File: src/rtl/spi_cmd_decoder.sv
// SPI command decoder: opcode/address/data byte stream to a single-outstanding memory request port.
// Optional SPI_CHECKSUM_EN adds an 8-bit sum of acknowledged write bytes, read back with opcode 0x0B.
module spi_cmd_decoder #(
    parameter int ADDR_W = 24
) (
    input  logic              clk,
    input  logic              rst,
    input  logic              frame_active,
    input  logic              byte_valid,
    input  logic [7:0]        byte_in,
    output logic [7:0]        tx_byte,
    output logic              mem_req,
    output logic              mem_we,
    output logic [ADDR_W-1:0] mem_addr,
    output logic [7:0]        mem_wdata,
    input  logic [7:0]        mem_rdata,
    input  logic              mem_ack,
    output logic              overrun
);
    localparam int NAB = ADDR_W / 8;
    localparam int CW  = (NAB > 1) ? $clog2(NAB) : 1;
    localparam logic [CW-1:0] LAST_AB = CW'(NAB - 1);

    typedef enum logic [2:0] {
        S_IDLE, S_OPCODE, S_ADDR, S_WRITE, S_READ, S_STATUS, S_DROP
`ifdef SPI_CHECKSUM_EN
        , S_CSUM
`endif
    } state_t;

    state_t          state, state_nxt;
    logic            is_wr;
    logic [CW-1:0]   addr_cnt;
    logic [7:0]      rd_data;
    logic            take;
    logic            ack;
`ifdef SPI_CHECKSUM_EN
    logic [7:0]      csum;
`endif

    // A byte is only consumed when no request is outstanding; otherwise it is an overrun.
    assign take = byte_valid && frame_active && !mem_req;
    assign ack  = mem_ack && mem_req;

    always_ff @(posedge clk) begin
        if (rst) state <= S_IDLE;
        else     state <= state_nxt;
    end

    always_comb begin
        state_nxt = state;
        if (!frame_active) begin
            state_nxt = S_IDLE;
        end else begin
            case (state)
                S_IDLE:   if (!mem_req) state_nxt = S_OPCODE;
                S_OPCODE: if (take) begin
                    case (byte_in)
                        8'h02, 8'h03: state_nxt = S_ADDR;
                        8'h05:        state_nxt = S_STATUS;
`ifdef SPI_CHECKSUM_EN
                        8'h0B:        state_nxt = S_CSUM;
`endif
                        default:      state_nxt = S_DROP;
                    endcase
                end
                S_ADDR:   if (take && addr_cnt == LAST_AB) state_nxt = is_wr ? S_WRITE : S_READ;
                default:  state_nxt = state;
            endcase
        end
    end

    always_comb begin
        tx_byte = 8'h00;
        case (state)
            S_READ:   tx_byte = rd_data;
            S_STATUS: tx_byte = {6'b0, overrun, mem_req};
`ifdef SPI_CHECKSUM_EN
            S_CSUM:   tx_byte = csum;
`endif
            default:  tx_byte = 8'h00;
        endcase
    end

    always_ff @(posedge clk) begin
        if (rst) begin
            mem_req   <= 1'b0;
            mem_we    <= 1'b0;
            mem_addr  <= '0;
            mem_wdata <= 8'h00;
            overrun   <= 1'b0;
            is_wr     <= 1'b0;
            addr_cnt  <= '0;
            rd_data   <= 8'h00;
`ifdef SPI_CHECKSUM_EN
            csum      <= 8'h00;
`endif
        end else begin
            if (state == S_OPCODE && take) begin
                is_wr    <= (byte_in == 8'h02);
                addr_cnt <= '0;
            end
            if (state == S_ADDR && take) begin
                mem_addr <= ADDR_W'({mem_addr, byte_in});
                addr_cnt <= addr_cnt + CW'(1);
                // Reads prefetch: the first read goes out as soon as the address is complete.
                if (addr_cnt == LAST_AB && !is_wr) begin
                    mem_req <= 1'b1;
                    mem_we  <= 1'b0;
                    rd_data <= 8'h00;
                end
            end
            if (state == S_WRITE && take) begin
                mem_req   <= 1'b1;
                mem_we    <= 1'b1;
                mem_wdata <= byte_in;
            end
            if (state == S_READ && take) begin
                mem_req <= 1'b1;
                mem_we  <= 1'b0;
            end
            if (ack) begin
                mem_req  <= 1'b0;
                mem_addr <= mem_addr + ADDR_W'(1);
                // Read data that returns after the frame has ended is dropped.
                if (!mem_we && state == S_READ && frame_active) rd_data <= mem_rdata;
`ifdef SPI_CHECKSUM_EN
                if (mem_we) csum <= csum + mem_wdata;
`endif
            end
`ifdef SPI_CHECKSUM_EN
            if (state == S_CSUM && take) csum <= 8'h00;
`endif
            if (byte_valid && frame_active && mem_req) overrun <= 1'b1;
            else if (state == S_STATUS && take)        overrun <= 1'b0;
        end
    end
endmodule
File: config.mk
export PLATFORM = asap7
export DESIGN_NAME = spi_cmd_decoder
export DESIGN_NICKNAME = d
export VERILOG_FILES = /design/src/rtl/spi_cmd_decoder.sv
export SDC_FILE = /design/constraint.sdc
export NUM_CORES = 1
export LEC_CHECK = 0
export ABC_AREA = 1
export BUFFER_PORTS_ARGS = -buffer_cell BUFx2_ASAP7_75t_R
export CAP_MARGIN = 0
export CORE_MARGIN = 0.5
export CORE_UTILIZATION = 40
export CORNER = TC
export DETAILED_ROUTE_END_ITERATION = 16
export GPL_ROUTABILITY_DRIVEN = 0
export HOLD_SLACK_MARGIN = 10.0
export PLACE_DENSITY_LB_ADDON = 0.08
export SETUP_SLACK_MARGIN = 10.0
export SLEW_MARGIN = 20
export SYNTH_ARGS = -nofsm -noshare
export SYNTH_HDL_FRONTEND = slang
export SYNTH_SLANG_ARGS = --single-unit
File: constraint.sdc
# times in ps, capacitances in fF
create_clock -name clk -period 500 [get_ports clk]
set_input_delay 75 -clock clk [delete_from_list [all_inputs] [get_ports clk]]
set_output_delay 75 -clock clk [all_outputs]
set_load 2 [all_outputs]
==> flow_metrics.env, run 1 <==
export IMPL_outcome="completed"
export IMPL_cts_root_buf="BUFx4"
export IMPL_yosysTopAreaCell="DFFHQNx1"
export IMPL_die_w_um=12.05
export IMPL_fin_crit_ps=360.9
export IMPL_worstSkewPairLatency_ps=58
export IMPL_min_period_over_period=0.7217
export IMPL_initial_core_util=0.4127
export IMPL_grt_overflow_total=0
export IMPL_synth_seq_area_share=0.2925
export IMPL_dieArea_um2=145.2
export IMPL_syn_area_um2=48.86
export IMPL_path_cells="NOR2x1 -> INVx2 -> AND2x4 -> INVx5 -> NAND2x1 -> AOI21x1 -> OA21x2"
export IMPL_hold_viol=0
export IMPL_post_route_drc_count=0
export IMPL_drt_wl_total_mm=1.008
export IMPL_postSynth_asyncResetShare=0
export IMPL_critical_path_class="reg -> reg"
export IMPL_coreArea_um2=118.4
export IMPL_yosysUniqueCellTypes=35
export IMPL_drv_cap=0
export IMPL_synth_top_area_frac=0.2925
export IMPL_grt_pass1_vias=3561
export IMPL_p_leak_nw=50.52
export IMPL_peakVddDrop_v=0.001556
export IMPL_p_clk_frac=0.275
export IMPL_yosysWarningCount=1
export IMPL_required_ps=547
export IMPL_skew_ps=4.068
export IMPL_ios=64
export IMPL_num_vias=3623
export IMPL_fin_util=0.4627
export IMPL_pwr_share_comb=0.166
export IMPL_p_seq_frac=0.559
export IMPL_holdBufCountCts=0
export IMPL_dr_pass1_iters=2
export IMPL_cts_sinks=49
export IMPL_synth_nets=441
export IMPL_cts_max_level=2
export IMPL_netlist_top_cells_count="NAND2x1, INVx1, DFFHQNx1, AOI21x1, NOR2x1"
export IMPL_maxSlewHeadroom=0.2674
export IMPL_via_per_inst=6.563
export IMPL_cts_resized=0
export IMPL_cts_tree="built"
export IMPL_synth_most_common_cell="NAND2x1"
export IMPL_fmax_mhz=2771
export IMPL_setup_tns_ps=0
export IMPL_swShare=0.2849
export IMPL_cp_end_kind="flop"
export IMPL_chipHeight_um=12.05
export IMPL_cts_path_max_buffers=2
export IMPL_syn_area_per_cell_um2=0.1163
export IMPL_synth_cells=420
export IMPL_synth_seq_cells=49
export IMPL_drt_initial_drc_count=60
export IMPL_hold_path_class="in -> reg"
export IMPL_syn_to_final_growth_pct=12.11
export IMPL_rsz0062_at_grt="false"
export IMPL_worst_pin_slew_ps=234.4
export IMPL_post_cts_setup_buffers=0
export IMPL_grt_util_all_layers=0.08646
export IMPL_cts_inserted_buffers=5
export IMPL_port_buffers=63
export IMPL_grt_max_degree=26
export IMPL_setup_worst_path_start_class="flop"
export IMPL_hpwl_um=777.4
export IMPL_drive_above_1_share=0.2648
export IMPL_slowest_delay_ps=71
export IMPL_synth_ff_type="DFFHQNx1"
export IMPL_p_switching_w=0.00006239
export IMPL_nNetsFinal=493
export IMPL_p_per_area_mw_per_mm2=3998
export IMPL_ant_nets=0
export IMPL_clk_pin_slew_worst_paths_ps=27
export IMPL_n_antenna_cell=0
export IMPL_setup_violations=0
export IMPL_report_final_slew_viol_count=0
export IMPL_cp_data_arrival_time_ps=408
export IMPL_crit_path_top_delay_cell="DFFHQNx1"
export IMPL_grt_pass1_wl_mm=1.643
export IMPL_crit_fanout=19
export IMPL_rows=40
export IMPL_p_int_w=0.0001566
export IMPL_synth_area_leaders="DFFHQNx1, NAND2x1, AOI21x1"
export IMPL_routedWlPerCell_um=1.826
[state kept, by name, indices dropped and copies added (netlist names), 2 cells and up]
name and flops:
addr_cnt 2, state 3, mem_addr 24, rd_data 8, mem_wdata 8
[final timing paths]
kind	from	to	slack, ps	cells after the start
setup reg to reg	mem_req	mem_addr[7]	139	7
hold / removal	mem_rdata[7]	rd_data[7]	36	3
setup / recovery	mem_req	mem_addr[7]	139	7
hold reg to reg	overrun	overrun	66	2
[cells in the final DEF (no fill, tap or decap), types with 2 or more instances in the layout]
master    instances
AO21x1           29
XOR2x1            2
OAI21x1          24
BUFx4             5
OA21x2            9
OR4x1             3
XOR2x2            3
AOI21x1          38
AND4x1            5
BUFx2            64
AOI22x1           5
NOR3x1            2
OR3x1             7
INVx2             7
NAND3x1           6
NOR2x1           32
AO32x1            2
AND3x1           18
NOR2x2            6
INVx1            57
OA211x2           9
DFFHQNx1         49
NAND2x2           4
NAND2x1          64
AND2x2           12
[per-layer routing]
metal / track usage / up-vias / routed length, um
M6: 0 / 0 / 0
M1: - / 1468 / -
M3: 0.1829 / 146 / 521
M4: 0.02203 / 46 / 50
M5: 0.02133 / 0 / 29
M7: 0 / - / 0
M2: 0.1918 / 1963 / 406
[critical path: cells and delay by family, from the launching register on]
family,cells,cell delay [ps]
simple gates,3,142
buf+inv,2,88
flops,1,71
compound gates,2,40
[per-stage QoR]
step | power, W | hold slack, ps | worst slack (ps) | area (um2) | instances
6_report | 0.0002190 | 35.99 | 139.1 | 54.78 | 552
3_5_place_dp | 0.0001640 | 66.45 | 109.6 | 54.08 | 545
2_1_floorplan | 0.0001568 | 62.54 | 245.1 | 48.86 | 420
3_3_place_gp | 0.0001640 | 66.11 | 111.3 | 54.08 | 545
5_1_grt | 0.0002256 | 33.40 | 122.4 | 54.78 | 552
4_1_cts | 0.0002212 | 35.12 | 140.2 | 54.78 | 552
[area by class of cell]
type | count | area [um2]
fillers | 671 | 63.61
flip-flops and latches | 49 | 14.29
multi-input cells | 287 | 29.77
clock buffers | 7 | 0.6998
well taps | 80 | 2.333
inverters | 65 | 3.003
repair buffers | 64 | 4.680
[power groups by stage]
stage	combinational [W]	sequential, W	clock, W
after global routing	0.0000383	0.000123	0.0000648
after global placement	0.0000364	0.000128	0
final	0.0000364	0.000122	0.0000602
after detailed placement	0.0000365	0.000128	0
after CTS	0.0000366	0.000122	0.0000622
after floorplan	0.0000296	0.000127	0
[kinds of logic after synthesis]
logic type / after synthesis / synth area share
buffers and inverters: 84 / 0.09818
AND/OR/NAND/NOR: 162 / 0.3202
flip-flops: 49 / 0.2925
AO/OA/AOI/OAI: 120 / 0.2722
XOR/XNOR: 5 / 0.01701
Note: power is estimated with default switching activity, not from simulation.
==> run 2, diff against run 1 <==
Settings changed: ABC_AREA 1 to 0.
Clock period 500 ps to 367 ps, I/O delays scaled along.
==> run 2 against run 1 <==
Compared with the run above:
- critical path depth is 3 lower
- first-iteration DRC count rose by 1.7%
- non-clock buffer count grew 9
- critical path type is now reg -> out
- critical endpoint is now tx_byte[0]
- largest cell class unchanged
- largest power group unchanged
- highest routed layer unchanged
==> flow_metrics.env, run 2 <==
export IMPL_drive_above_1_share=0.3766
export IMPL_multi_input_area_um2=22.98
export IMPL_reg2reg_depth=5
export IMPL_setup_tns_ps=0
export IMPL_hold_viol=0
export IMPL_critical_path_class="reg -> out"
export IMPL_post_route_drc_count=0
export IMPL_skew_ps=6.316
export IMPL_netlist_top_cells_count="DFFHQNx1, INVx1, OR3x1, NAND2x1, OA21x2"
export IMPL_grt_max_degree=31
export IMPL_worst_slack_ps=24.82
export IMPL_top_layer="M5"
export IMPL_path_delay_family="flip-flops"
export IMPL_dr_pass1_iters=4
export IMPL_grt_pass1_vias=2975
export IMPL_ant_nets=0
export IMPL_port_buffers=63
export IMPL_yosysWarningCount=1
export IMPL_wl_m2_um=404
export IMPL_crit_fanout=10
export IMPL_cts_tree="built"
export IMPL_die_w_um=11.13
export IMPL_ios=64
export IMPL_drt_initial_drc_count=61
export IMPL_rr_endpoint="rd_data[5]"
export IMPL_report_final_slew_viol_count=0
export IMPL_p_leak_nw=47.10
export IMPL_yosysTopAreaCell="DFFHQNx1"
export IMPL_rows=37
export IMPL_cts_sinks=49
export IMPL_coreArea_um2=100.3
export IMPL_n_antenna_cell=0
export IMPL_wl_m4_um=74
export IMPL_p_per_area_mw_per_mm2=5647
export IMPL_routedWlPerCell_um=1.916
export IMPL_cts_max_level=2
export IMPL_outcome="completed"
export IMPL_hold_path_class="in -> reg"
export IMPL_syn_area_per_cell_um2=0.1196
export IMPL_swShare=0.2619
export IMPL_p_seq_frac=0.601
export IMPL_synth_most_common_cell="DFFHQNx1"
export IMPL_crit_path_top_delay_cell="DFFHQNx1"
export IMPL_synth_cells=343
export IMPL_p_int_w=0.0001978
export IMPL_grt_overflow_total=0
export IMPL_largest_reg_flops=24
export IMPL_synth_ff_type="DFFHQNx1"
export IMPL_hold_worst_slack_ps=13.86
export IMPL_path_depth=4
export IMPL_setup_violations=0
export IMPL_chipHeight_um=11.13
export IMPL_postSynth_asyncResetShare=0
export IMPL_mostFrequentLayoutCell="BUFx2"
export IMPL_largest_registers="mem_addr x24, mem_wdata x8, rd_data x8"
export IMPL_hpwl_um=663.1
export IMPL_drt_wl_total_um=910
export IMPL_cp_end_kind="output pin"
export IMPL_wl_m3_um=406
export IMPL_fmax_mhz=2922
export IMPL_peakVddDrop_v=0.001938
export IMPL_seqCellArea_um2=14.29
export IMPL_cp_data_arrival_time_ps=287
export IMPL_synth_nets=364
export IMPL_cts_path_max_buffers=2
export IMPL_maxSlewHeadroom=0.5678
export IMPL_drv_cap=0
export IMPL_min_period_over_period=0.9324
export IMPL_cts_inserted_buffers=5
export IMPL_synth_area_leaders="DFFHQNx1, OA21x2, OR3x1"
export IMPL_fin_util=0.4731
export IMPL_path_cells="INVx1 -> OR3x2 -> OAI22x1 -> BUFx2"
export IMPL_fillers=580
export IMPL_path_buf_inv=2
export IMPL_setup_worst_path_start_class="flop"
export IMPL_via_per_inst=6.891
export IMPL_cts_root_buf="BUFx2"
export IMPL_nNetsFinal=422
export IMPL_initial_core_util=0.4089
export IMPL_pwr_share_comb=0.106
export IMPL_regMostFlops="mem_addr"
export IMPL_place_area_um2=46.60
export IMPL_worst_pin_slew_ps=138.3
export IMPL_required_ps=312
export IMPL_syn_area_um2=41.03
export IMPL_synth_top_area_frac=0.3483
export IMPL_rrSetupSlack_ps=42
export IMPL_worstSkewPairLatency_ps=59
export IMPL_syn_to_final_growth_pct=15.71
export IMPL_fin_crit_ps=342.2
export IMPL_synth_seq_area_share=0.3483
export IMPL_grt_pass1_wl_mm=1.450
export IMPL_hp_start="mem_rdata[5]"
export IMPL_dieArea_um2=123.8
export IMPL_rsz0062_at_grt="false"
export IMPL_num_vias=3273
export IMPL_post_cts_setup_buffers=0
export IMPL_synth_seq_cells=49
export IMPL_cp_startpoint="state[1]"
export IMPL_p_switching_w=0.00007021
export IMPL_grt_util_all_layers=0.09201
export IMPL_p_clk_frac=0.293
export IMPL_mostFrequentLayoutCells="BUFx2, DFFHQNx1, INVx1, OR3x1, NAND2x1"
export IMPL_dp_slack_ps=46.62
export IMPL_critPathCapture="tx_byte[0]"
export IMPL_yosysUniqueCellTypes=30
export IMPL_fin_area_um2=47.47
export IMPL_clk_pin_slew_worst_paths_ps=46
export IMPL_slowest_delay_ps=88
export IMPL_r2r_start="mem_req"
[run 2: cell count changes after synthesis, sizes merged, moves of 20 or more]
cell	change
AOI21	-23
NOR2	-23
INV	-20
NAND2	-40
OR3	+22
[run 2: area by class of cell]
type,instances,area share
inverters,45,0.04177
repair buffers,73,0.1143
multi-input cells,227,0.4840
flip-flops and latches,49,0.3010
clock inverters,1,0.001536
well taps,74,0.04545
clock buffers,6,0.01198
[run 2: cells by family after synthesis]
| kind of cell | count (synthesis) | share of synthesized area |
|---|---|---|
| buffers and inverters | 67 | 0.09204 |
| AND/OR/NAND/NOR | 122 | 0.2743 |
| AO/OA/AOI/OAI | 102 | 0.2736 |
| flip-flops | 49 | 0.3483 |
| XOR/XNOR | 3 | 0.01173 |
[run 2: what timing repair did]
item | 4_1_cts | 5_1_grt
hold buffers | 0 | 3
resized for setup | 0 | 1
endpoints found under the setup margin | 0 | 8
endpoints found under the hold margin | 0 | 3
[run 2: power groups by stage]
stage               registers, W  clock network, W  logic [W]
floorplan               0.000167                 0  0.0000211
global placement        0.000169                 0  0.0000278
detailed placement      0.000168                 0  0.0000278
CTS                     0.000161         0.0000797  0.0000278
global route            0.000161         0.0000842  0.0000300
finish                  0.000161         0.0000787  0.0000283
[run 2: worst register-to-register path, stage by stage, from the launching register on]
cell,delay [ps]
DFFHQNx1,97
INVx2,30
AND2x2,48
AND4x1,72
OR3x1,52
AOI21x1,13
[run 2: routing by layer]
layer  vias up  global-route usage
M1        1309                   -
M3         195              0.1700
M7           -                   0
M4          38             0.02520
M2        1731              0.2336
M5           0             0.02064
M6           0                   0
[run 2: worst min-delay path by stage]
stage                       end  slack [ps]  cells past startpoint
floorplan              state[0]          57                      1
global placement    addr_cnt[1]          66                      2
detailed placement  addr_cnt[1]          66                      2
CTS                  rd_data[3]          12                      3
global route         rd_data[1]          11                      3
finish               rd_data[5]          14                      3
[run 2: through the flow]
stage	power (W)	cells
final	0.0002681	475
after global routing	0.0002754	475
after CTS	0.0002686	472
after detailed placement	0.0001962	465
after global placement	0.0001964	465
after floorplan	0.0001882	343
==> run 3, diff against run 2 <==
Settings changed: CTS_CLUSTER_SIZE set to 30, GPL_TIMING_DRIVEN set to 0.
==> run 3 against run 2 <==
Compared with the run above:
- setup slack better by 5.1 ps
- fmax is 1.5% higher
- via count up 4.2%
- critical endpoint is now tx_byte[1]
==> flow_metrics.env, run 3 (synthesis results as in run 2) <==
export IMPL_grt_pass1_vias=3078
export IMPL_fin_crit_ps=337.1
export IMPL_p_per_area_mw_per_mm2=5554
export IMPL_drt_wl_total_um=955
export IMPL_worstSkewPairLatency_ps=61
export IMPL_p_leak_nw=49.56
export IMPL_setup_tns_ps=0
export IMPL_die_w_um=11.13
export IMPL_crit_fanout=10
export IMPL_dieArea_um2=123.8
export IMPL_num_vias=3409
export IMPL_largest_registers="mem_addr x24, mem_wdata x8, rd_data x8"
export IMPL_outcome="completed"
export IMPL_regMostFlops="mem_addr"
export IMPL_skew_ps=6.153
export IMPL_cts_sinks=49
export IMPL_min_path_cells=2
export IMPL_setup_violations=0
export IMPL_maxSlewHeadroom=0.7869
export IMPL_nNetsFinal=441
export IMPL_fin_total_pwr_w=0.0002722
export IMPL_cts_inserted_buffers=5
export IMPL_via_per_inst=6.887
export IMPL_grt_util_all_layers=0.09704
export IMPL_cts_root_buf="BUFx2"
export IMPL_ios=64
export IMPL_worst_pin_slew_ps=68.20
export IMPL_drt_initial_drc_count=102
export IMPL_rows=37
export IMPL_fmax_mhz=2967
export IMPL_grt_pass1_wl_mm=1.512
export IMPL_fillers=616
export IMPL_cts_max_level=2
export IMPL_critical_path_class="reg -> out"
export IMPL_coreArea_um2=100.3
export IMPL_cp_end_kind="output pin"
export IMPL_required_ps=312
export IMPL_report_final_slew_viol_count=0
export IMPL_seqCellArea_um2=14.29
export IMPL_min_period_over_period=0.9185
export IMPL_hold_path_class="in -> reg"
export IMPL_cp_data_arrival_time_ps=282
export IMPL_post_cts_setup_buffers=0
export IMPL_hpwl_um=718.6
export IMPL_setup_worst_path_start_class="flop"
export IMPL_mostFrequentLayoutCells="BUFx2, DFFHQNx1, INVx1, OR3x1, NAND2x1"
export IMPL_rrSetupSlack_ps=62
export IMPL_reg2reg_depth=7
export IMPL_grt_max_degree=17
export IMPL_ant_nets=0
export IMPL_multi_input_area_um2=22.96
export IMPL_chipHeight_um=11.13
export IMPL_hold_viol=0
export IMPL_rsz0062_at_grt="false"
export IMPL_drv_cap=0
export IMPL_post_route_drc_count=0
export IMPL_clk_pin_slew_worst_paths_ps=50
export IMPL_drive_above_1_share=0.4038
export IMPL_cts_tree="built"
export IMPL_mostFrequentLayoutCell="BUFx2"
export IMPL_routedWlPerCell_um=1.929
export IMPL_largest_reg_flops=24
export IMPL_n_antenna_cell=0
export IMPL_dr_pass1_iters=6
export IMPL_syn_to_final_growth_pct=19.44
export IMPL_port_buffers=62
export IMPL_grt_overflow_total=0
export IMPL_initial_core_util=0.4089
export IMPL_peakVddDrop_v=0.002002
export IMPL_cts_path_max_buffers=2
## run 3: cell types whose count changed in the layout (fill, tap and decap cells not counted), sizes merged
cell  previous run  this run
BUF             79        98
INV             46        47
## run 3: per-stage QoR
stage | std cells | worst slack [ps] | cell area (um2) | hold WS (ps) | util
after floorplan | 343 | 93.09 | 41.03 | 56.90 | -
after global placement | 479 | 70.62 | 47.71 | 65.84 | 0.4754
after detailed placement | 479 | 71.13 | 47.71 | 66.43 | 0.4754
after CTS | 495 | 22.35 | 48.99 | 11.41 | 0.4882
after global routing | 495 | 17.85 | 49.00 | 10.01 | 0.4884
final | 495 | 29.91 | 49.00 | 11.32 | 0.4884
## run 3: repair_timing
| action | in CTS | in global routing |
|---|---|---|
| endpoints found under the setup margin | 0 | 2 |
| hold endpoints to repair | 8 | 0 |
| hold buffers | 8 | 0 |
| resized for setup | 0 | 1 |
## run 3: routing by layer
metal / vias to the layer above / wire [um] / GRT usage
M1: 1348 / - / -
M2: 1831 / 425 / 0.2464
M3: 189 / 428 / 0.1765
M4: 41 / 78 / 0.03044
M5: 0 / 23 / 0.02132
M6: 0 / 0 / 0
M7: - / 0 / 0
## run 3: power breakdown
part	internal (W)	switching, W	total [W]	leakage (nW)
Sequential	0.000159	0.00000105	0.000160	10.7
Combinational	0.0000138	0.0000178	0.0000317	38.1
Clock	0.0000229	0.0000578	0.0000807	0.759
## run 3: final cells by class
cell class                 count  share of cell area
timing repair buffer          70              0.1041
sequential                    49              0.2916
inverter                      45             0.04046
multi-input combinational    227              0.4686
clock buffer                   6            0.009819
tap                           74             0.04403
buffer                        22             0.03689
clock inverter                 2            0.004463
## run 3: critical path: stages (launching register included)
cell,delay (ps)
DFFHQNx1,60
BUFx2,31
INVx1,23
OR3x1,33
BUFx3,30
OAI22x1,17
BUFx2,25
## run 3: final timing paths
| kind | start | to |
|---|---|---|
| max reg2reg | mem_req | mem_addr[0] |
| min | frame_active | state[0] |
| max | state[0] | tx_byte[1] |
| min reg2reg | addr_cnt[1] | addr_cnt[1] |
